==> config.mk <==
export PLATFORM = ihp-sg13g2
export DESIGN_NAME = arb_client
export DESIGN_NICKNAME = d
export VERILOG_FILES = /design/src/rtl/arb_pkg.sv /design/src/rtl/arb_cmd_fifo.sv /design/src/rtl/arb_client.sv
export SDC_FILE = /design/constraint.sdc
export NUM_CORES = 1
export LEC_CHECK = 0
export CORE_ASPECT_RATIO = 1.5
export CORE_MARGIN = 22
export CORE_UTILIZATION = 50
export DETAILED_ROUTE_END_ITERATION = 7
export DONT_BUFFER_PORTS = 1
export PLACE_DENSITY_LB_ADDON = 0.08
export REMOVE_ABC_BUFFERS = 1
export SETUP_SLACK_MARGIN = 0.2
export SKIP_LAST_GASP = 1
export SYNTH_ARGS = -nofsm -noshare
export SYNTH_HDL_FRONTEND = slang
export SYNTH_SLANG_ARGS = --single-unit
==> constraint.sdc <==
create_clock -name clk -period 1.6 [get_ports clk]
set_input_delay 0.16 -clock clk [delete_from_list [all_inputs] [get_ports clk]]
set_output_delay 0.16 -clock clk [all_outputs]
set_load 0.01 [all_outputs]
==> src/rtl/arb_pkg.sv <==
// Shared arbiter-slice definitions: client FSM state encoding and default field widths,
// used by arb_client and the arbiter benches.
package arb_pkg;

   typedef enum logic [1:0] {
      IDLE  = 2'd0,
      WAIT  = 2'd1,
      BURST = 2'd2
   } arb_state_e;

   localparam int ARB_LEN_W = 3;
   localparam int ARB_TAG_W = 8;

endpackage

==> src/rtl/arb_cmd_fifo.sv <==
// Synchronous command FIFO with DEPTH entries (power of 2, >= 2), full/empty flags and a
// combinational head. Writes while full and reads while empty are ignored.
module arb_cmd_fifo #(
   parameter int W     = 11,
   parameter int DEPTH = 2
) (
   input  logic         clk,
   input  logic         reset_l,
   input  logic         push,
   input  logic [W-1:0] din,
   input  logic         pop,
   output logic [W-1:0] head,
   output logic         full,
   output logic         empty
);

   localparam int AW = $clog2(DEPTH);

   logic [AW-1:0] wr_ptr_q, wr_ptr_d;
   logic [AW-1:0] rd_ptr_q, rd_ptr_d;
   logic [AW:0]   cnt_q, cnt_d;
   logic [W-1:0]  mem_q [DEPTH];
   logic          push_en, pop_en;

   assign full    = (cnt_q == (AW+1)'(DEPTH));
   assign empty   = (cnt_q == '0);
   assign push_en = push && !full;
   assign pop_en  = pop && !empty;
   assign head    = mem_q[rd_ptr_q];

   // NOTE: every always_comb output gets a value on every path so no latch is inferred.
   always_comb begin
      wr_ptr_d = wr_ptr_q + AW'(push_en);
      rd_ptr_d = rd_ptr_q + AW'(pop_en);
      cnt_d    = cnt_q + (AW+1)'(push_en) - (AW+1)'(pop_en);
   end

   // NOTE: flops use non-blocking assignments so every register samples pre-edge values.
   always_ff @(posedge clk or negedge reset_l) begin
      if (!reset_l) begin
         wr_ptr_q <= '0;
         rd_ptr_q <= '0;
         cnt_q    <= '0;
      end else begin
         wr_ptr_q <= wr_ptr_d;
         rd_ptr_q <= rd_ptr_d;
         cnt_q    <= cnt_d;
      end
   end

   // NOTE: storage is not reset; the pointers and count alone define which entries are valid.
   always_ff @(posedge clk) begin
      if (push_en) mem_q[wr_ptr_q] <= din;
   end

endmodule

==> src/rtl/arb_client.sv <==
// Per-client requester in front of the shared arbiter: queues burst commands, drives req/last
// and reports ownership. Define ARB_CLIENT_CLR_LAST_EN to force last low whenever req is low.
module arb_client
   import arb_pkg::*;
#(
   parameter int LEN_W = ARB_LEN_W,
   parameter int TAG_W = ARB_TAG_W,
   parameter int DEPTH = 2
) (
   input  logic             clk,
   input  logic             reset_l,
   input  logic             cmd_valid,
   output logic             cmd_ready,
   input  logic [LEN_W-1:0] cmd_len,
   input  logic [TAG_W-1:0] cmd_tag,
   output logic             req,
   output logic             last,
   input  logic             gnt,
   output logic             own,
   output logic             own_first,
   output logic             own_last,
   output logic [LEN_W-1:0] beat,
   output logic [TAG_W-1:0] own_tag,
   output logic             busy,
   output logic             err_len0
);

   typedef struct packed {
      logic [LEN_W-1:0] len;
      logic [TAG_W-1:0] tag;
   } cmd_t;

   cmd_t             push_cmd, head;
   logic             fifo_full, fifo_empty, head_valid;
   logic             pop, load;

   arb_state_e       state_q, state_d;
   logic [LEN_W-1:0] count_q, count_d;
   logic [LEN_W-1:0] len_q, len_d;
   logic [TAG_W-1:0] tag_q, tag_d;
   logic             req_q, req_d;
   logic             last_q, last_d;
   logic             err_q, err_d;

   assign push_cmd   = {cmd_len, cmd_tag};
   assign head_valid = !fifo_empty;

   arb_cmd_fifo #(
      .W     ($bits(cmd_t)),
      .DEPTH (DEPTH)
   ) u_fifo (
      .clk     (clk),
      .reset_l (reset_l),
      .push    (cmd_valid),
      .din     (push_cmd),
      .pop     (pop),
      .head    (head),
      .full    (fifo_full),
      .empty   (fifo_empty)
   );

   assign own       = (state_q == WAIT && gnt) || (state_q == BURST);
   assign own_first = (state_q == WAIT) && gnt;
   assign own_last  = own && (count_q == LEN_W'(1));
   assign beat      = len_q - count_q;
   assign own_tag   = tag_q;
   assign req       = req_q;
   assign last      = last_q;
   assign err_len0  = err_q;
   assign cmd_ready = !fifo_full;
   assign busy      = (state_q != IDLE) || !fifo_empty;

   always_comb begin
      state_d = state_q;
      count_d = count_q;
      len_d   = len_q;
      tag_d   = tag_q;
      req_d   = req_q;
      last_d  = last_q;
      err_d   = err_q;
      pop     = 1'b0;
      load    = 1'b0;

      case (state_q)
         IDLE: begin
            if (head_valid) begin
               pop = 1'b1;
               if (head.len == '0) err_d = 1'b1;
               else                load  = 1'b1;
            end
         end
         WAIT, BURST: begin
            if (own) begin
               count_d = count_q - LEN_W'(1);
               if (count_q == LEN_W'(1)) begin
                  // Final beat: chain straight into the next command when one is queued.
                  if (head_valid) begin
                     pop = 1'b1;
                     if (head.len == '0) err_d = 1'b1;
                     else                load  = 1'b1;
                  end
                  if (!load) begin
                     req_d   = 1'b0;
                     state_d = IDLE;
`ifdef ARB_CLIENT_CLR_LAST_EN
                     last_d  = 1'b0;
`endif
                  end
               end else begin
                  state_d = BURST;
                  if (count_q == LEN_W'(2)) last_d = 1'b1;
               end
            end
         end
         default: state_d = IDLE;
      endcase

      if (load) begin
         count_d = head.len;
         len_d   = head.len;
         tag_d   = head.tag;
         req_d   = 1'b1;
         last_d  = (head.len == LEN_W'(1));
         state_d = WAIT;
      end
   end

   always_ff @(posedge clk or negedge reset_l) begin
      if (!reset_l) begin
         state_q <= IDLE;
         count_q <= '0;
         len_q   <= '0;
         tag_q   <= '0;
         req_q   <= 1'b0;
         last_q  <= 1'b0;
         err_q   <= 1'b0;
      end else begin
         state_q <= state_d;
         count_q <= count_d;
         len_q   <= len_d;
         tag_q   <= tag_d;
         req_q   <= req_d;
         last_q  <= last_d;
         err_q   <= err_d;
      end
   end

endmodule

==> results.cfg, run 1 <==
[route]
metal2_length_um = 3611
drcViolationCount = 0
vias = 1410
uppermost_routed_layer = Metal4
avgRoutedWirePerCell_um = 26.92
detail_route.first_pass.iterations = 4
ant_nets = 0
routed-wl-metal3_um = 2583
drt-total-wl_um = 6272
routed-wl-metal4_um = 78
initialDrtViolationCount = 57
avg_vias_per_cell = 6.052

[cells_and_area]
syn2layout_area_growth_pct = 6.105
drive_above_1_share = 0.09013
insertedDiodeCount = 0
fillers = 408
design.final.nets = 247

[critical_path]
critical_path.startpoint_type = flip-flop
reg2regPathDepth = 7
cp_max_fanout = 8
data_arrival_time_of_the_worst_path_ns = 1.26
critical_path.startpoint = count_q[1]
worstReg2RegStart = count_q[1]
timing.critical_path.required_ns = 1.70
crit_type = flip-flop to flip-flop
critPathCaptureType = flip-flop

[run]
maxCapViolations = 0

[global_route]
grt_overflow_total = 0
antenna_found_initial = 0
grt_pass1_vias = 1437
globalRouteTotalUtil = 0.05118
grt_first_pass_wirelength_um = 9727
grt_max_degree = 24

[clock_network]
maximum_count_of_clock_buffers_along_a_single_path = 2
root_buffer = sg13g2_buf_4
post_cts_resized = 0
clk_pin_slew_ns = 0.04
cts_tree = built
cts-buffers-inserted = 9
cts.htree.levels = 3
clkSinkCount = 45
clock_latency_ns = 0.23

[sta]
setup_viol_count_final = 0
finalCritPeriodShare = 0.7253
max_freq_ghz = 0.8617
unrepaired_setup_endpoints_after_global_routing = no
fanout_violations = 0
final_period_minus_worst_setup_slack_ns = 1.161
clock-skew-final_ns = 0.002951
report.final.slew_viol_count = 0
timing.final.ws_setup_ns = 0.4395
worst_slew_margin_rel = 0.8844
fin_setup_tns_ns = 0
hold_violation_total_from_the_final_report = 0
tightestPinTransition_ns = 0.2899

[place]
dp_slack_ns = 0.2640
gp_congestion = 0.5182
detailedPlacementHpwl_um = 4784
placement.io_buffers = 0

[floorplan]
tap-cell-count = 0
die_y_um = 152.5
die_area_sq_mm = 0.01774
floorplan.rows = 28
die_width_um = 116.3
initial_core_util = 0.5148
core-area_sq_mm = 0.007620
num_ports = 34

[synthesis]
synth_cell_types = 28
yosys_register_bits = 45
synthesis.instances = 193
synthTopCellsByArea = sg13g2_dfrbpq_1, sg13g2_mux2_1, sg13g2_a21oi_1
syn-mean-instance-area_sq_um = 20.33
synth_top_area_frac = 0.5620
synth_seq_area_share = 0.5620
synth_top_area_cell = sg13g2_dfrbpq_1
post_synth_instance_area_sq_mm = 0.003923
yosys_warnings = 1

[worst_hold_path]
hold_path_class = input pin to async pin

[run_status]
outcome = finished, final reports clean

[power_and_ir_drop]
post-layout-total-power_w = 0.004397
cellLeakagePower_nw = 238.4
power-per-cell-area_mw_per_mm2 = 1056
ir_worst_vdd_mv = 5.238
## sequential cells by signal, indices dropped and copies added, names as in the netlist
register	count
count_q	3
err_len0	1
last	1
len_q	3
own_tag	8
req	1
state_q	2
u_fifo.cnt_q	2
u_fifo.mem_q	22
u_fifo.rd_ptr_q	1
u_fifo.wr_ptr_q	1
## per-stage QoR
stage | hold WS [ns] | cells | util | instance area (sq um)
after global routing | 0.01046 | 233 | 0.5462 | 4162
final | 0.02883 | 233 | 0.5462 | 4162
after CTS | 0.006862 | 229 | 0.5407 | 4121
after floorplan | 0.2410 | 205 | - | 3885
after global placement | 0.2461 | 217 | 0.5214 | 3974
after detailed placement | 0.2500 | 217 | 0.5214 | 3974
## cells in the final DEF, fill, tap and decap left out, types with 4 or more instances in the layout
cell	instances
sg13g2_a21o_1	4
sg13g2_a21oi_1	20
sg13g2_buf_1	12
sg13g2_buf_4	9
sg13g2_dfrbpq_1	45
sg13g2_inv_1	9
sg13g2_mux2_1	25
sg13g2_nand2_1	11
sg13g2_nand2_2	6
sg13g2_nor2_1	11
sg13g2_nor2b_1	12
sg13g2_o21ai_1	16
sg13g2_tiehi	22
sg13g2_xnor2_1	6
sg13g2_xor2_1	4
## layout make-up
class,count,area (sq um),area share
tie cells,22,159.7,0.03836
repair buffers,16,130.6,0.03139
multi-input cells,132,1488,0.3575
clock inverters,3,16.33,0.003923
flip-flops and latches,45,2205,0.5296
inverters,6,32.66,0.007847
clock buffers,9,130.6,0.03139
## worst max-delay path, cell delays in order, from the launching register on
cell and delay, ns:
sg13g2_dfrbpq_1 0.27, sg13g2_nor2_2 0.10, sg13g2_a21o_1 0.14, sg13g2_o21ai_1 0.11, sg13g2_buf_2 0.13, sg13g2_buf_2 0.14, sg13g2_nor2_1 0.07, sg13g2_a21oi_1 0.08
## cells in the mapped netlist
cell / number
sg13g2_dfrbpq_1: 45
sg13g2_mux2_1: 25
sg13g2_a21oi_1: 20
sg13g2_o21ai_1: 16
sg13g2_nor2b_1: 12
sg13g2_nand2_1: 11
sg13g2_nor2_1: 11
sg13g2_inv_1: 6
sg13g2_nand2_2: 6
sg13g2_xnor2_1: 6
sg13g2_a21o_1: 4
sg13g2_xor2_1: 4
sg13g2_and2_1: 3
sg13g2_nand2b_1: 3
sg13g2_buf_1: 2
sg13g2_buf_16: 2
sg13g2_buf_4: 2
sg13g2_buf_8: 2
sg13g2_nand3_1: 2
sg13g2_nor2b_2: 2
sg13g2_nor3_1: 2
sg13g2_a221oi_1: 1
sg13g2_a22oi_1: 1
sg13g2_and3_1: 1
sg13g2_buf_2: 1
sg13g2_nand3b_1: 1
sg13g2_nor2_2: 1
sg13g2_tiehi: 1
## timing repair
action	CTS	global route
setup buffers	0	3
hold buffers	0	1
setup endpoints to repair	0	10
hold endpoints to repair	0	1
## kinds of logic (layout without fill, tap and decap cells)
family / after synthesis / count (layout) / share of synthesized area
and+or+nand+nor: 55 / 55 / 0.1240
DFF: 45 / 45 / 0.5620
other: 1 / 22 / 0.001850
xor gates and xnor gates: 10 / 10 / 0.03700
buffers and inverters: 15 / 34 / 0.05689
AOI/OAI and AO/OA: 42 / 42 / 0.1027
muxes: 25 / 25 / 0.1156
## report_power, final
group          total (W)  switching, W  internal [W]
Clock           0.000454      0.000242      0.000212
Sequential       0.00260      0.000299       0.00230
Combinational    0.00134      0.000677      0.000666
## layer usage
layer / vias to the layer above / global-route usage
Metal1: 743 / -
Metal2: 653 / 0.1402
Metal3: 14 / 0.07319
Metal4: 0 / 0
Metal5: - / 0
## path summary, 6_finish.rpt
check,endpoint,slack [ns]
worst max-delay path,count_q[1],0.44
min in group clk,u_fifo.mem_q[1][3],0.06
worst min register to register,len_q[2],0.30
worst max register to register,count_q[1],0.44
max in group asynchronous,own_tag[2],1.55
worst min-delay path,req,0.03
No activity file was read; power rests on OpenSTA's default activity.
==> run 2, diff against run 1 <==
==> constraint.sdc (replaced) <==
create_clock -name clk -period 1.1 [get_ports clk]
set_input_delay 0.11 -clock clk [delete_from_list [all_inputs] [get_ports clk]]
set_output_delay 0.11 -clock clk [all_outputs]
set_load 0.01 [all_outputs]
==> run 2 against run 1 <==
Worst hold slack got worse by 0.0051 ns. Clock power increased by 50%. Clock skew rose by 0.0039 ns. Die area did not move. Critical path depth fell by 1. Via count grew 15%. Combinational power is 110% higher. Largest power group unchanged.
==> results.cfg, run 2 (synthesis gave the netlist of run 1 again) <==
[run_status]
outcome = finished, final reports clean

[floorplan]
initial_core_util = 0.5148
die_y_um = 152.5
die_width_um = 116.3
die_area_sq_mm = 0.01774
floorplan.rows = 28
core-area_sq_mm = 0.007620
tap-cell-count = 0
num_ports = 34

[global_route]
antenna_found_initial = 0
grt_first_pass_wirelength_um = 10430
grt_max_degree = 24
grt_pass1_vias = 1611
globalRouteTotalUtil = 0.05439
grt_overflow_total = 0

[clock_network]
clock_latency_ns = 0.24
maximum_count_of_clock_buffers_along_a_single_path = 2
cts-buffers-inserted = 9
root_buffer = sg13g2_buf_4
cts.htree.levels = 3
cts_tree = built
clk_pin_slew_ns = 0.05
clkSinkCount = 45

[cells_and_area]
top_register = u_fifo.mem_q
design.final.nets = 308
final_common_cell = sg13g2_dfrbpq_1
sequential_cell_area_sq_mm = 0.002223
insertedDiodeCount = 0
fillers = 377
largest_register_ff_count = 22
drive_above_1_share = 0.2517
most-common-layout-cells = sg13g2_dfrbpq_1, sg13g2_buf_1, sg13g2_mux2_1
syn2layout_area_growth_pct = 30.11
multi_input_area_sq_mm = 0.001586

[sta]
max_freq_ghz = 0.9499
hold_violation_total_from_the_final_report = 0
worst_slew_margin_rel = 0.9062
tightestPinTransition_ns = 0.2353
timing.final.ws_setup_ns = 0.04729
clock-skew-final_ns = 0.006883
fanout_violations = 0
final_period_minus_worst_setup_slack_ns = 1.053
finalCritPeriodShare = 0.9570
unrepaired_setup_endpoints_after_global_routing = yes
fin_setup_tns_ns = 0
setup_viol_count_final = 0
report.final.slew_viol_count = 0

[place]
detailedPlacementHpwl_um = 4653
placement.io_buffers = 0
gp_congestion = 0.5081
dp_slack_ns = 0.008253

[route]
vias = 1628
initialDrtViolationCount = 65
routed-wl-metal3_um = 2803
detail_route.first_pass.iterations = 4
drcViolationCount = 0
metal2_length_um = 3971
avg_vias_per_cell = 5.537
routed-wl-metal4_um = 186
ant_nets = 0
drt-total-wl_um = 6961
avgRoutedWirePerCell_um = 23.68

[worst_hold_path]
hold_path_class = input pin to flip-flop

[power_and_ir_drop]
power-per-cell-area_mw_per_mm2 = 1432
ir_worst_vdd_mv = 14.77
cellLeakagePower_nw = 194.7

[critical_path]
cp_max_fanout = 7
critical_path.startpoint_type = flip-flop
critical_path.reg2reg.endpoint = own_tag[1]
crit_type = flip-flop to flip-flop
setup.worst_path.end = own_tag[1]
worstReg2RegStart = u_fifo.rd_ptr_q
data_arrival_time_of_the_worst_path_ns = 1.14
critical_path.startpoint = u_fifo.rd_ptr_q
critPathCaptureType = flip-flop
timing.critical_path.required_ns = 1.19
reg2regPathDepth = 6
reg2reg_slack_ns = 0.05

[run]
maxCapViolations = 0
==> run 2: how the worst min path moves through the flow <==
stage | depth (start not counted) | endpoint | from
finish | 2 | u_fifo.cnt_q[1] | cmd_valid
detailed placement | 1 | state_q[0] | gnt
CTS | 1 | u_fifo.mem_q[0][9] | cmd_len[1]
floorplan | 1 | state_q[0] | gnt
global route | 2 | u_fifo.cnt_q[1] | cmd_valid
global placement | 1 | state_q[0] | gnt
==> run 2: cell type report <==
class	count	share of cell area
inverter	6	0.006754
clock buffer	9	0.02560
multi-input combinational	132	0.3107
clock inverter	3	0.003199
timing repair buffer	77	0.1870
sequential	45	0.4355
tie	22	0.03128
==> run 2: power by group <==
part | internal (W) | total (W) | switching (W)
Sequential | 0.00338 | 0.00377 | 0.000389
Clock | 0.000309 | 0.000681 | 0.000371
Combinational | 0.00160 | 0.00286 | 0.00126
==> run 2: metal layers <==
layer | track usage | up-vias | share of wire
Metal5 | 0 | - | 0
Metal4 | 0.0002666 | 0 | 0.027
Metal3 | 0.07856 | 24 | 0.40
Metal2 | 0.1477 | 736 | 0.57
Metal1 | - | 868 | -
==> run 2: critical path: stages (launching register included) <==
cell	delay, ns
sg13g2_dfrbpq_2	0.20
sg13g2_nor2_1	0.05
sg13g2_a221oi_1	0.18
sg13g2_o21ai_1	0.12
sg13g2_buf_2	0.14
sg13g2_buf_2	0.09
sg13g2_o21ai_1	0.12
==> run 2: stage by stage <==
step | cell area [sq um] | total power [W] | util | hold WS (ns) | cells
after floorplan | 3885 | 0.005184 | - | 0.1910 | 205
after global placement | 4053 | 0.005758 | 0.5319 | 0.1944 | 225
after detailed placement | 4053 | 0.005827 | 0.5319 | 0.1965 | 225
after CTS | 4705 | 0.007003 | 0.6174 | 0.0001899 | 265
after global routing | 5104 | 0.007759 | 0.6698 | 0.003341 | 294
final | 5104 | 0.007308 | 0.6698 | 0.02377 | 294
==> run 2: timing repair <==
action,CTS,global route
setup buffers,14,18
hold endpoints to repair,40,7
hold buffers,14,7
gates resized for setup,36,23
endpoints found under the setup margin,47,48
pin swaps,14,17
